==> src/rtl/cu_store_responder_pkg.sv <==
// Shared constants and FSM encoding for the DFU store-path responder.
// Register addresses, bus widths and the row-transfer state type live here.
package cu_store_responder_pkg;

    localparam int FIFO_WIDTH_DEF = 32;
    localparam int SRAM_AW_DEF    = 12;
    localparam int MAX_LEN_DEF    = 64;

    localparam logic [31:0] CU_LENGTH_DEF    = 32'h10;
    localparam logic [31:0] CU_SRAM_ADDR_DEF = 32'h14;
    localparam logic [31:0] CU_DRAM_ADDR_DEF = 32'h18;

    // Slot order of the three configuration registers inside the decoder
    localparam int NUM_REGS = 3;
    localparam int REG_LEN  = 0;
    localparam int REG_ROW  = 1;
    localparam int REG_DRAM = 2;

    typedef enum logic [2:0] {
        ST_CFG,
        ST_ACK,
        ST_WAIT_INT,
        ST_RD,
        ST_WR,
        ST_DONE
    } state_t;

endpackage

==> src/rtl/cu_store_regdec.sv <==
// Configuration register decoder: latches length, SRAM row and DRAM address writes,
// tracks which of them have been loaded, and flags writes to unknown addresses.
module cu_store_regdec
    import cu_store_responder_pkg::*;
#(
    parameter int                    FIFO_WIDTH   = FIFO_WIDTH_DEF,
    parameter logic [FIFO_WIDTH-1:0] CU_LENGTH    = FIFO_WIDTH'(CU_LENGTH_DEF),
    parameter logic [FIFO_WIDTH-1:0] CU_SRAM_ADDR = FIFO_WIDTH'(CU_SRAM_ADDR_DEF),
    parameter logic [FIFO_WIDTH-1:0] CU_DRAM_ADDR = FIFO_WIDTH'(CU_DRAM_ADDR_DEF)
) (
    input  logic                  clk,
    input  logic                  rst,
    input  logic                  en,
    input  logic                  clr,
    input  logic                  req,
    input  logic                  addr_vld,
    input  logic                  data_vld,
    input  logic [FIFO_WIDTH-1:0] addr,
    input  logic [FIFO_WIDTH-1:0] data,
    output logic [FIFO_WIDTH-1:0] len,
    output logic [FIFO_WIDTH-1:0] row,
    output logic [FIFO_WIDTH-1:0] dram,
    output logic                  all_loaded,
    output logic                  any_loaded,
    output logic                  err
);

    logic                  wr_stb;
    logic [NUM_REGS-1:0]   hit;
    logic [NUM_REGS-1:0]   loaded_vec;
    logic [FIFO_WIDTH-1:0] val_vec [NUM_REGS];
    logic                  err_reg;

    assign wr_stb = en && req && addr_vld && data_vld;

    generate
        for (genvar gi = 0; gi < NUM_REGS; gi++) begin : g_reg
            localparam logic [FIFO_WIDTH-1:0] ADDR =
                (gi == REG_LEN) ? CU_LENGTH :
                (gi == REG_ROW) ? CU_SRAM_ADDR : CU_DRAM_ADDR;

            logic [FIFO_WIDTH-1:0] val_reg;
            logic                  loaded_reg;

            assign hit[gi] = wr_stb && (addr == ADDR);

            always_ff @(posedge clk or negedge rst) begin
                if (!rst) begin
                    val_reg    <= '0;
                    loaded_reg <= 1'b0;
                end else begin
                    if (hit[gi])
                        val_reg <= data;
                    if (clr)
                        loaded_reg <= 1'b0;
                    else if (hit[gi])
                        loaded_reg <= 1'b1;
                end
            end

            assign val_vec[gi]    = val_reg;
            assign loaded_vec[gi] = loaded_reg;
        end
    endgenerate

    // A write that matches none of the three registers is dropped but reported
    always_ff @(posedge clk or negedge rst) begin
        if (!rst)
            err_reg <= 1'b0;
        else
            err_reg <= wr_stb && (hit == '0);
    end

    assign len        = val_vec[REG_LEN];
    assign row        = val_vec[REG_ROW];
    assign dram       = val_vec[REG_DRAM];
    assign all_loaded = &loaded_vec;
    assign any_loaded = |loaded_vec;
    assign err        = err_reg;

endmodule

==> src/rtl/cu_store_responder.sv <==
// Arbiter-side responder for the DFU store path: acknowledges the configuration
// writes, then on read_interrupt copies one SRAM row to DRAM a word at a time.
module cu_store_responder
    import cu_store_responder_pkg::*;
#(
    parameter int                    FIFO_WIDTH   = FIFO_WIDTH_DEF,
    parameter int                    SRAM_AW      = SRAM_AW_DEF,
    parameter int                    MAX_LEN      = MAX_LEN_DEF,
    parameter logic [FIFO_WIDTH-1:0] CU_LENGTH    = FIFO_WIDTH'(CU_LENGTH_DEF),
    parameter logic [FIFO_WIDTH-1:0] CU_SRAM_ADDR = FIFO_WIDTH'(CU_SRAM_ADDR_DEF),
    parameter logic [FIFO_WIDTH-1:0] CU_DRAM_ADDR = FIFO_WIDTH'(CU_DRAM_ADDR_DEF)
) (
    input  logic                  clk,
    input  logic                  rst,
    input  logic                  ar_rd_req,
    input  logic [FIFO_WIDTH-1:0] ar_rd_addr,
    input  logic                  ar_rd_addr_vld,
    input  logic [FIFO_WIDTH-1:0] ar_rd_data,
    input  logic                  ar_rd_data_vld,
    output logic                  ar2dfu_ack,
    input  logic                  read_interrupt,
    output logic                  sram_rd_en,
    output logic [SRAM_AW-1:0]    sram_rd_addr,
    input  logic [FIFO_WIDTH-1:0] sram_rd_data,
    output logic                  dram_wr_req,
    output logic [FIFO_WIDTH-1:0] dram_wr_addr,
    output logic [FIFO_WIDTH-1:0] dram_wr_data,
    input  logic                  dram_wr_ready,
    output logic                  ack_sram_c_rd,
    output logic                  busy,
    output logic                  err
);

    localparam int IDX_W = $clog2(MAX_LEN + 1);

    state_t                state_reg, state_next;
    logic [IDX_W-1:0]      idx_reg, idx_next;
    logic                  len_err_reg, len_err_next;
    logic                  wr_first_reg;
    logic [FIFO_WIDTH-1:0] wr_data_reg;

    logic [FIFO_WIDTH-1:0] len_val, row_val, dram_val;
    logic                  all_loaded, any_loaded, cfg_err;
    logic                  len_legal, last_beat;

    cu_store_regdec #(
        .FIFO_WIDTH   (FIFO_WIDTH),
        .CU_LENGTH    (CU_LENGTH),
        .CU_SRAM_ADDR (CU_SRAM_ADDR),
        .CU_DRAM_ADDR (CU_DRAM_ADDR)
    ) u_regdec (
        .clk        (clk),
        .rst        (rst),
        .en         (state_reg == ST_CFG),
        .clr        (state_reg == ST_DONE),
        .req        (ar_rd_req),
        .addr_vld   (ar_rd_addr_vld),
        .data_vld   (ar_rd_data_vld),
        .addr       (ar_rd_addr),
        .data       (ar_rd_data),
        .len        (len_val),
        .row        (row_val),
        .dram       (dram_val),
        .all_loaded (all_loaded),
        .any_loaded (any_loaded),
        .err        (cfg_err)
    );

    assign len_legal = (len_val != '0) && (len_val <= FIFO_WIDTH'(MAX_LEN));
    assign last_beat = (FIFO_WIDTH'(idx_reg) == (len_val - FIFO_WIDTH'(1)));

    always_ff @(posedge clk or negedge rst) begin
        if (!rst) begin
            state_reg    <= ST_CFG;
            idx_reg      <= '0;
            len_err_reg  <= 1'b0;
            wr_first_reg <= 1'b0;
            wr_data_reg  <= '0;
        end else begin
            state_reg    <= state_next;
            idx_reg      <= idx_next;
            len_err_reg  <= len_err_next;
            wr_first_reg <= (state_reg == ST_RD);
            if (wr_first_reg)
                wr_data_reg <= sram_rd_data;
        end
    end

    always_comb begin
        state_next   = state_reg;
        idx_next     = idx_reg;
        len_err_next = 1'b0;
        case (state_reg)
            ST_CFG:      if (all_loaded) state_next = ST_ACK;
            ST_ACK:      state_next = ST_WAIT_INT;
            ST_WAIT_INT: begin
                if (read_interrupt) begin
                    if (len_legal) begin
                        state_next = ST_RD;
                    end else begin
                        state_next   = ST_DONE;
                        len_err_next = 1'b1;
                    end
                end
            end
            ST_RD:       state_next = ST_WR;
            ST_WR: begin
                if (dram_wr_ready) begin
                    if (last_beat) begin
                        state_next = ST_DONE;
                    end else begin
                        idx_next   = idx_reg + IDX_W'(1);
                        state_next = ST_RD;
                    end
                end
            end
            ST_DONE: begin
                idx_next   = '0;
                state_next = ST_CFG;
            end
            default:     state_next = ST_CFG;
        endcase
    end

    // SRAM data is live only in the first WR cycle; later stall cycles replay the captured copy
    assign dram_wr_data  = wr_first_reg ? sram_rd_data : wr_data_reg;
    assign dram_wr_addr  = dram_val + FIFO_WIDTH'(idx_reg);
    assign dram_wr_req   = (state_reg == ST_WR);
    assign sram_rd_en    = (state_reg == ST_RD);
    assign sram_rd_addr  = sram_rd_en ?
                           SRAM_AW'(row_val * len_val + FIFO_WIDTH'(idx_reg)) : '0;
    assign ar2dfu_ack    = (state_reg == ST_ACK);
    assign ack_sram_c_rd = (state_reg == ST_DONE);
    assign busy          = (state_reg == ST_CFG) ? any_loaded : (state_reg != ST_DONE);
    assign err           = cfg_err | len_err_reg;

endmodule

==> config.mk <==
export PLATFORM = asap7
export DESIGN_NAME = cu_store_responder
export DESIGN_NICKNAME = d
export VERILOG_FILES = /design/src/rtl/cu_store_responder_pkg.sv /design/src/rtl/cu_store_regdec.sv /design/src/rtl/cu_store_responder.sv
export SDC_FILE = /design/constraint.sdc
export NUM_CORES = 1
export LEC_CHECK = 0
export BUFFER_PORTS_ARGS = -buffer_cell BUFx3_ASAP7_75t_R
export CAP_MARGIN = 0
export CORE_MARGIN = 1
export CORE_UTILIZATION = 62
export CORNER = BC
export DETAILED_ROUTE_END_ITERATION = 16
export PLACE_DENSITY = 0.85
export SYNTH_ARGS = -nofsm -noshare
export SYNTH_HDL_FRONTEND = slang
export SYNTH_SLANG_ARGS = --single-unit
export TNS_END_PERCENT = 30
==> constraint.sdc <==
# times in ps, capacitances in fF
create_clock -name clk -period 1490 [get_ports clk]
set_clock_uncertainty 10 [all_clocks]
set_input_delay 0 -clock clk [delete_from_list [all_inputs] [get_ports clk]]
set_output_delay 0 -clock clk [all_outputs]
set_load 2 [all_outputs]
==> metrics.txt, run 1 <==
status=finished clean; worst slew pin tran=230 ps; commonest register cell after synthesis=DFFASRHQNx1; Iter 0 DRT Violations=312; WHS Endpoint=wr_data_reg[20]$_DFF_PN0_; die width=16.5 µm; Final HPWL DP=1.91 mm; critical path class=register to output pin; crit path capture type=output pin; Longest Clk Path Bufs=2; filler cell count=649; Area Overhead vs Synth=41.5%; Reg2Reg Depth=8; finished layout cell area=184 µm²; CTS tree=built; startpoint type of the worst setup path=register; first-pass GRT wire length=4.99 mm; largest net degree at the start of global routing=66; Rows=53; cell count after synthesis=between 900 and 1000; placed inst area=151 µm²; gr ovfl total=0; crit share post-route=42.4%; global placer's final weighted congestion=0.566; routing usage on M4=between 4 and 5%; share of cells above drive strength 1=a little under three fifths; hold depth=7; most common cell after layout, fill and taps aside=BUFx2; HP Start=sram_rd_data[20]; Die Area=272 µm²; Post-Syn Area=130 µm²; DRT Pass-1 Iters=4; final antenna-violating net count=0; clock tree sinks=124; fin nets=1728; Critical R2R Capture=u_regdec.len[8]$_DFFE_PN0P_; # Max-Cap Violations=0; GRT M2 Usage=30.1%; Clock Tree Root=BUFx4; Hold Path Class=input pin to register; commonest non-fill, non-tap cells in the layout=BUFx2, BUFx3, DFFASRHQNx1, TIEHIx1, NAND2x1; Skew-Pair Late Insertion Delay=65 ps; CTS clk-pin slew, worst paths=16 ps; Vias=11900; P per Cell Area=1460 mW/mm²; Avg Cell Area, Syn=0.141 µm²; Setup TNS=0 ps; Netlist cell types=40; reg2reg start=state_reg[1]$_DFFE_PN0P_; Max-slew headroom=between 20% and 30%; Arr. time, crit path=622 ps; RSZ-0062 raised after global routing=false; Post-CTS Repair Setup Buffers=0; Final min period=632 ps; Req. time, crit path=roughly 1500 ps; vias in the first global route=~10000; static leakage power=about 130 nW; CTS resizes=0; CTS H-tree lvls=4; final worst slack=858 ps; final wirelength=between 3 and 4 mm; Final Hold Fails=0; post-DR vias/cell=7.02; total CTS buffers=17; Seq cells post-synth=between 100 and 150; ANT cells=0; final setup fails=0; FFs w/ async S/R, synth=100%; part of the Yosys area used for sequential elements=a little over a third; R2R Setup Slk=1117 ps; final core utilization=~90%; setup slack after placement=between 900 and 1000 ps; IO buf count=about 180; Starting Density=63.0%; fmax=1.58 GHz; DRC viols=0; Synth Warn #=1; Max Slew Vio Count=0; DR WL/cell=2.32 µm; maximum VDD drop=0.000776 V; worst-path maximum fanout=20; IO Pins=185; Core ar.=206 µm²; Die Y=16.5 µm; total global-route track usage=about 14%; Top Usage Layer GRT=M3; M3 Track Usage GR=31.4%
## worst max-delay path, stage by stage (launching register included)
cell	delay [ps]
DFFASRHQNx1	96
NOR2x1	32
FAx1	52
FAx1	53
FAx1	58
XOR2x2	32
FAx1	54
INVx1	19
FAx1	20
MAJx2	25
MAJx2	22
MAJx2	20
INVx1	8
MAJx2	19
AND3x1	18
OA21x2	16
BUFx3	13
## metal layers
metal | wire [µm] | vias up | share of wire [%]
M7 | 0 | - | 0
M6 | 0 | 0 | 0
M5 | 173 | 2 | 4.4
M4 | 524 | 175 | 13
M3 | 2180 | 1270 | 55
M2 | 1070 | 6384 | 27
M1 | - | 4100 | -
## cells in the mapped netlist, drive strengths merged, types with 2 or more instances
master | n | area, µm²
AND3 | 25 | 2.19
OA211 | 5 | 0.583
NOR2 | 74 | 6.47
OR4 | 12 | 1.24
NAND3 | 4 | 0.642
OR5 | 6 | 0.700
AO31 | 2 | 0.467
MAJ | 17 | 2.23
AND2 | 25 | 2.19
AOI21 | 8 | 0.933
AO21 | 13 | 1.14
OR3 | 22 | 2.08
AO22 | 2 | 0.262
OA21 | 111 | 11.3
DFFASRHQN | 124 | 47.0
AND5 | 5 | 0.583
OR2 | 37 | 3.32
XOR2 | 43 | 6.91
FA | 44 | 8.98
XNOR2 | 47 | 7.54
NAND2 | 119 | 10.4
OAI21 | 17 | 1.98
AOI211 | 2 | 0.350
BUF | 54 | 3.94
AO221 | 2 | 0.292
INV | 76 | 3.32
AND4 | 15 | 1.53
NOR3 | 2 | 0.321
## through the flow
stage | std cells | power, mW | hold WS, ps
after CTS | 1575 | 0.256 | -56.6
after detailed placement | 1281 | 0.111 | 3.72
after global routing | 1699 | 0.272 | -1.48
after floorplan | 1043 | 0.0990 | -26.9
after global placement | 1281 | 0.111 | 3.69
final | 1699 | 0.268 | 1.27
## worst max-delay path by stage
stage                           startpoint               end  depth (start not counted)
6_report       u_regdec.len[0]$_DFFE_PN0P_  sram_rd_addr[11]                         16
5_1_grt        u_regdec.len[0]$_DFFE_PN0P_  sram_rd_addr[11]                         16
4_1_cts        u_regdec.len[0]$_DFFE_PN0P_  sram_rd_addr[11]                         16
3_5_place_dp   u_regdec.len[0]$_DFFE_PN0P_  sram_rd_addr[11]                         16
3_3_place_gp   u_regdec.len[0]$_DFFE_PN0P_  sram_rd_addr[11]                         16
2_1_floorplan  u_regdec.len[0]$_DFFE_PN0P_  sram_rd_addr[11]                         17
## timing repair
action / in CTS / in global routing
hold buffers: 263 / 124
endpoints found under the setup margin: 0 / 0
hold endpoints to repair: 180 / 124
## logic make-up after synthesis
kind of cell	synth area share [%]
AO/OA/AOI/OAI	14.1
XOR/XNOR	11.1
adder cells (fa/ha/maj)	8.62
buffers and inverters	5.59
flip-flops	36.2
other	0.0336
AND/OR/NAND/NOR	24.4
## power breakdown
part	internal [mW]	switching, mW	total, mW
combinational	0.0208	0.0147	0.0356
sequential	0.0937	0.0000273	0.0937
clock	0.0780	0.0605	0.139
total	0.192	0.0752	0.268
## layout make-up
cell class	instances	area (µm²)	area share, %
tie	124	5.42	2.95
inverter	76	3.32	1.81
timing repair buffer	573	44.5	24.2
tap	106	3.09	1.68
sequential	124	47.0	25.6
multi-input combinational	665	75.7	41.2
clock buffer	20	3.91	2.12
clock inverter	11	1.01	0.547
(Power assumes the default switching activity.)
==> run 2, diff against run 1 <==
--- a/config.mk
+++ b/config.mk
@@ -8,10 +8,10 @@
 export BUFFER_PORTS_ARGS = -buffer_cell BUFx3_ASAP7_75t_R
 export CAP_MARGIN = 0
 export CORE_MARGIN = 1
-export CORE_UTILIZATION = 62
+export CORE_UTILIZATION = 52
 export CORNER = BC
 export DETAILED_ROUTE_END_ITERATION = 16
-export PLACE_DENSITY = 0.85
+export PLACE_DENSITY = 0.76
 export SYNTH_ARGS = -nofsm -noshare
 export SYNTH_HDL_FRONTEND = slang
 export SYNTH_SLANG_ARGS = --single-unit
==> constraint.sdc (replaced) <==
# times in ps, capacitances in fF
create_clock -name clk -period 548 [get_ports clk]
set_clock_uncertainty 10 [all_clocks]
set_input_delay 0 -clock clk [delete_from_list [all_inputs] [get_ports clk]]
set_output_delay 0 -clock clk [all_outputs]
set_load 2 [all_outputs]
==> run 2 against run 1 <==
The run now ends with negative hold slack, negative setup slack unresolved. Sequential power rose to 2.7 times the previous value. Die area is 17% higher. First-iteration DRC count down 26%. Design area increased by 2.0%. Via count is 4.9% lower. Largest power group unchanged.
==> metrics.txt, run 2 (synthesis gave the netlist of run 1 again) <==
Longest Clk Path Bufs=2 (unchanged); Max-slew headroom=21.3% (was 28.0%); post-DR vias/cell=6.50 (was 7.02); CTS clk-pin slew, worst paths=12 ps (was 16 ps); Die Area=317 µm² (was 272 µm²); Setup TNS=-1.65 ps (was 0 ps); IO buf count=184 (unchanged); dpl cells=1310 (was 1281); most common cell after layout, fill and taps aside=BUFx2 (unchanged); IO Pins=185 (unchanged); Final Instance Count excl. Fillers=1745 (was 1699); startpoint type of the worst setup path=register (unchanged); # Max-Cap Violations=0 (unchanged); Core ar.=247 µm² (was 206 µm²); largest net degree at the start of global routing=84 (was 66); fmax=approximately 1.8 GHz; DRT Pass-1 Iters=4 (unchanged); worst slew pin tran=252 ps (was 230 ps); crit share post-route=100%; Hold Path Class=input pin to async pin (was input pin to register); total global-route track usage=11.5% (was 14.4%); Die Y=17.8 µm (was 16.5 µm); Final HPWL DP=2.05 mm (was 1.91 mm); final wirelength=3.44 mm (was 3.94 mm); ANT cells=0 (unchanged); final core utilization=76.0% (was 89.2%); Iter 0 DRT Violations=230 (was 312); Rows=58 (was 53); commonest non-fill, non-tap cells in the layout=BUFx2, BUFx3, DFFASRHQNx1, TIEHIx1, NAND2x1 (unchanged); CTS tree=built (unchanged); static leakage power=134 nW (was 129 nW); filler cell count=1023 (was 649); DRC viols=0 (unchanged); Vias=11300 (was 11900); Skew-Pair Late Insertion Delay=63 ps (was 65 ps); worst-path maximum fanout=3 (was 20); Worst Setup SP=u_regdec.row[5]$_DFFE_PN0P_ (was u_regdec.len[0]$_DFFE_PN0P_); DR WL/cell=1.97 µm (was 2.32 µm); gr ovfl total=0 (unchanged); final setup fails=1 (was 0); failing checks=negative hold slack, negative setup slack; Area Overhead vs Synth=44.3% (was 41.5%); Arr. time, crit path=540 ps (was 622 ps); final antenna-violating net count=0 (unchanged); status=finished, violations left (was finished clean); Hold WS=-6.45 ps (was 1.27 ps); Starting Density=52.6% (was 63.0%); crit path capture type=output pin (unchanged); share of cells above drive strength 1=57.6% (was 56.6%); Max Slew Vio Count=0 (unchanged); RSZ-0062 raised after global routing=true (was false); Req. time, crit path=538 ps (was 1480 ps); reg2reg start=state_reg[1]$_DFFE_PN0P_ (unchanged); total CTS buffers=17 (unchanged); CTS H-tree lvls=4 (unchanged); final worst slack=-1.65 ps (was 858 ps); Final min period=550 ps; fin nets=1765 (was 1728); Clock Tree Root=BUFx4 (unchanged); maximum VDD drop=0.00375 V (was 0.000776 V); global placer's final weighted congestion=0.584 (was 0.566); die width=17.8 µm (was 16.5 µm); Final Hold Fails=7 (was 0); clock tree sinks=124 (unchanged); P per Cell Area=3700 mW/mm² (was 1460 mW/mm²); vias in the first global route=10000 (was 10100); critical path class=register to output pin (unchanged); first-pass GRT wire length=4.84 mm (was 4.99 mm)
-- run 2: metrics by stage --
stage	hold slack, ps	area (µm²)	power (mW)	setup slack [ps]
after CTS	-56.2	179	0.673	-11.7
after detailed placement	3.97	153	0.302	32.4
final	-6.45	188	0.695	-1.65
after global routing	-3.65	188	0.710	-20.8
after global placement	3.53	153	0.301	38.3
after floorplan	-26.9	135	0.269	39.7
-- run 2: path summary, 6_finish.rpt --
kind                            slack [ps]                                  endpoint  depth (start not counted)
worst max-delay path                    -2                          sram_rd_addr[11]                         18
worst min-delay path                    -6                  wr_data_reg[2]$_DFF_PN0_                          6
worst max register to register         174             u_regdec.dram[12]$_DFFE_PN0P_                          8
worst min register to register          34  u_regdec.g_reg[1].loaded_reg$_DFFE_PN0P_                          1
max in group asynchronous              484                 wr_data_reg[27]$_DFF_PN0_                          7
min in group clk                         2             u_regdec.dram[20]$_DFFE_PN0P_                          7
-- run 2: metal layers --
| metal | vias up | part of all wire (%) | global-route usage [%] | routed length, µm |
|---|---|---|---|---|
| M7 | - | 0 | 0 | 0 |
| M6 | 0 | 0 | 0 | 0 |
| M5 | 2 | 3.2 | 2.48 | 109 |
| M4 | 121 | 11 | 3.34 | 389 |
| M3 | 884 | 53 | 24.3 | 1820 |
| M2 | 6166 | 32 | 26.2 | 1110 |
| M1 | 4171 | - | - | - |
-- run 2: report_power, final --
| part | switching, mW | internal [mW] | total (mW) |
|---|---|---|---|
| Sequential | 0.0000592 | 0.254 | 0.254 |
| Combinational | 0.0376 | 0.0562 | 0.0939 |
| Clock | 0.160 | 0.187 | 0.347 |
-- run 2: critical path, stage by stage, from the launching register on --
cell and delay, ps:
DFFASRHQNx1 54, NOR2x1 16, FAx1 49, FAx1 54, XOR2x2 33, AND3x1 26, OR2x2 21, XOR2x2 27
FAx1 20, INVx1 16, FAx1 18, MAJx2 25, MAJx2 22, MAJx2 21, INVx1 7, MAJx2 19
AND3x1 17, OA21x2 16, BUFx3 13
-- run 2: layout make-up --
type,count,area (µm²),area share [%]
repair buffers,610,48.0,25.6
tie cells,124,5.42,2.89
multi-input cells,665,75.8,40.4
inverters,76,3.32,1.77
clock inverters,13,1.36,0.723
clock buffers,17,3.37,1.79
well taps,116,3.38,1.80
flip-flops and latches,124,47.0,25.1
-- run 2: timing repair --
action | in CTS | in global routing
setup buffers | 18 | 5
pin swaps | 11 | 13
hold buffers | 272 | 110
hold endpoints to repair | 198 | 137
setup endpoints to repair | 7 | 5
resized for setup | 2 | 1
==> run 3, diff against run 2 <==
--- a/config.mk
+++ b/config.mk
@@ -12,6 +12,7 @@
 export CORNER = BC
 export DETAILED_ROUTE_END_ITERATION = 16
 export PLACE_DENSITY = 0.76
+export SKIP_LAST_GASP = 1
 export SYNTH_ARGS = -nofsm -noshare
 export SYNTH_HDL_FRONTEND = slang
 export SYNTH_SLANG_ARGS = --single-unit
==> run 3 against run 2 <==
The flow still finishes with violations (negative hold slack, negative setup slack). Setup slack better by 0.25 ps. Critical path type unchanged. Design area about the same. First-iteration DRC count down 3.9%. Flip-flop and latch count unchanged. Routed wire length about the same.
==> metrics.txt, run 3 (synthesis gave the netlist of run 1 again) <==
final core utilization=76.0% (about the same); post-DR vias/cell=6.52 (was 6.50); Setup TNS=-1.39 ps (was -1.65 ps); Hold Path Class=input pin to async pin (unchanged); CTS H-tree lvls=4 (unchanged); CTS clk-pin slew, worst paths=12 ps (about the same); Core ar.=247 µm² (unchanged); vias in the first global route=10000 (unchanged); static leakage power=134 nW (about the same); final setup fails=1 (unchanged); die width=17.8 µm (unchanged); DR WL/cell=1.97 µm (about the same); setup slack after placement=32.4 ps (unchanged); Area Overhead vs Synth=44.3% (about the same); gr ovfl total=0 (unchanged); commonest non-fill, non-tap cells in the layout=BUFx2, BUFx3, DFFASRHQNx1, TIEHIx1, NAND2x1 (unchanged); RSZ-0062 raised after global routing=true (unchanged); Clock Tree Root=BUFx4 (unchanged); final antenna-violating net count=0 (unchanged); critical path class=register to output pin (unchanged); Vias=11400 (was 11300); area of the multi-input gates=75.7 µm² (was 75.8 µm²); failing checks=negative hold slack, negative setup slack (unchanged); Skew-Pair Late Insertion Delay=63 ps (about the same); Rows=58 (unchanged); Hold WS=-7.89 ps (was -6.45 ps); Die Area=317 µm² (unchanged); largest net degree at the start of global routing=84 (unchanged); worst-path maximum fanout=4 (was 3); Longest Clk Path Bufs=2 (unchanged); clock tree sinks=124 (unchanged); Die Y=17.8 µm (unchanged); Req. time, crit path=538 ps (about the same); most common cell after layout, fill and taps aside=BUFx2 (unchanged); Final HPWL DP=2.05 mm (unchanged); CTS tree=built (unchanged); Final Hold Fails=7 (unchanged); wl on M2=1.10 mm (was 1.11 mm); sequential cell area=47.0 µm² (unchanged); ANT cells=0 (unchanged); status=finished, violations left (unchanged); fmax=1.82 GHz (about the same); first-pass GRT wire length=4.84 mm (unchanged); worst slew pin tran=251 ps (was 252 ps); Iter 0 DRT Violations=221 (was 230); IO buf count=184 (unchanged); DRT Pass-1 Iters=4 (unchanged); DR WL M3=1.83 mm (was 1.82 mm); DRC viols=0 (unchanged); final wirelength=3.44 mm (about the same); Arr. time, crit path=539 ps (was 540 ps); total global-route track usage=11.5% (unchanged); Max-slew headroom=21.5% (was 21.3%); Max Slew Vio Count=0 (unchanged); P per Cell Area=3710 mW/mm² (was 3700 mW/mm²); global placer's final weighted congestion=0.584 (unchanged); filler cell count=1019 (was 1023); maximum VDD drop=0.00375 V (about the same); WL M4=398 µm (was 389 µm); # Max-Cap Violations=0 (unchanged); share of cells above drive strength 1=57.6% (about the same); startpoint type of the worst setup path=register (unchanged); total CTS buffers=17 (unchanged); Starting Density=52.6% (unchanged); fin nets=1765 (unchanged); IO Pins=185 (unchanged); Final min period=549 ps (was 550 ps); final worst slack=-1.39 ps (was -1.65 ps); crit path capture type=output pin (unchanged); crit share post-route=100% (about the same)
run 3: cell type report:
| class | instances | share of cell area, % |
|---|---|---|
| sequential | 124 | 25.1 |
| clock buffer | 17 | 1.80 |
| timing repair buffer | 610 | 25.6 |
| tie | 124 | 2.89 |
| clock inverter | 13 | 0.723 |
| multi-input combinational | 665 | 40.4 |
| inverter | 76 | 1.77 |
| tap | 116 | 1.80 |
run 3: power breakdown:
part           leakage (nW)  total (mW)  switching [mW]  internal (mW)
Sequential             14.8       0.254       0.0000595          0.254
Clock                  4.07       0.347           0.160          0.187
Combinational           115      0.0940          0.0377         0.0562
Total                   134       0.695           0.198          0.498
run 3: worst paths after layout:
kind | start | end | slack, ps | cells past startpoint
worst max-delay path | u_regdec.row[4]$_DFFE_PN0P_ | sram_rd_addr[11] | -1 | 18
worst min-delay path | rst | wr_data_reg[2]$_DFF_PN0_ | -8 | 6
worst max register to register | state_reg[1]$_DFFE_PN0P_ | u_regdec.dram[5]$_DFFE_PN0P_ | 174 | 8
worst min register to register | u_regdec.g_reg[1].loaded_reg$_DFFE_PN0P_ | u_regdec.g_reg[1].loaded_reg$_DFFE_PN0P_ | 34 | 1
max in group asynchronous | rst | u_regdec.dram[14]$_DFFE_PN0P_ | 480 | 6
min in group clk | ar_rd_data[20] | u_regdec.dram[20]$_DFFE_PN0P_ | 2 | 7
run 3: repair_timing:
action	in CTS	in global routing
endpoints found under the hold margin	198	137
setup buffers	18	5
pin swaps	11	11
resized for setup	2	0
hold buffers	272	110
setup endpoints to repair	7	5
run 3: through the flow:
stage / total power [mW] / cell area, µm² / std cells
3_3_place_gp: 0.301 / 153 / 1310
2_1_floorplan: 0.269 / 135 / 1043
4_1_cts: 0.673 / 179 / 1630
3_5_place_dp: 0.302 / 153 / 1310
5_1_grt: 0.710 / 188 / 1745
6_report: 0.695 / 188 / 1745
run 3: metal layers:
| metal | up-vias | track usage, % |
|---|---|---|
| M1 | 4171 | - |
| M2 | 6145 | 26.2 |
| M3 | 933 | 24.3 |
| M4 | 123 | 3.34 |
| M5 | 2 | 2.48 |
| M6 | 0 | 0 |
| M7 | - | 0 |
run 3: critical path, stage by stage (launching register included):
cell         delay, ps
DFFASRHQNx1         53
NOR2x1              17
FAx1                49
FAx1                54
XOR2x2              33
AND3x1              26
OR2x2               21
XOR2x2              27
FAx1                20
INVx1               16
FAx1                18
MAJx2               25
MAJx2               22
MAJx2               21
INVx1                7
MAJx2               19
AND3x1              17
OA21x2              16
BUFx3               13
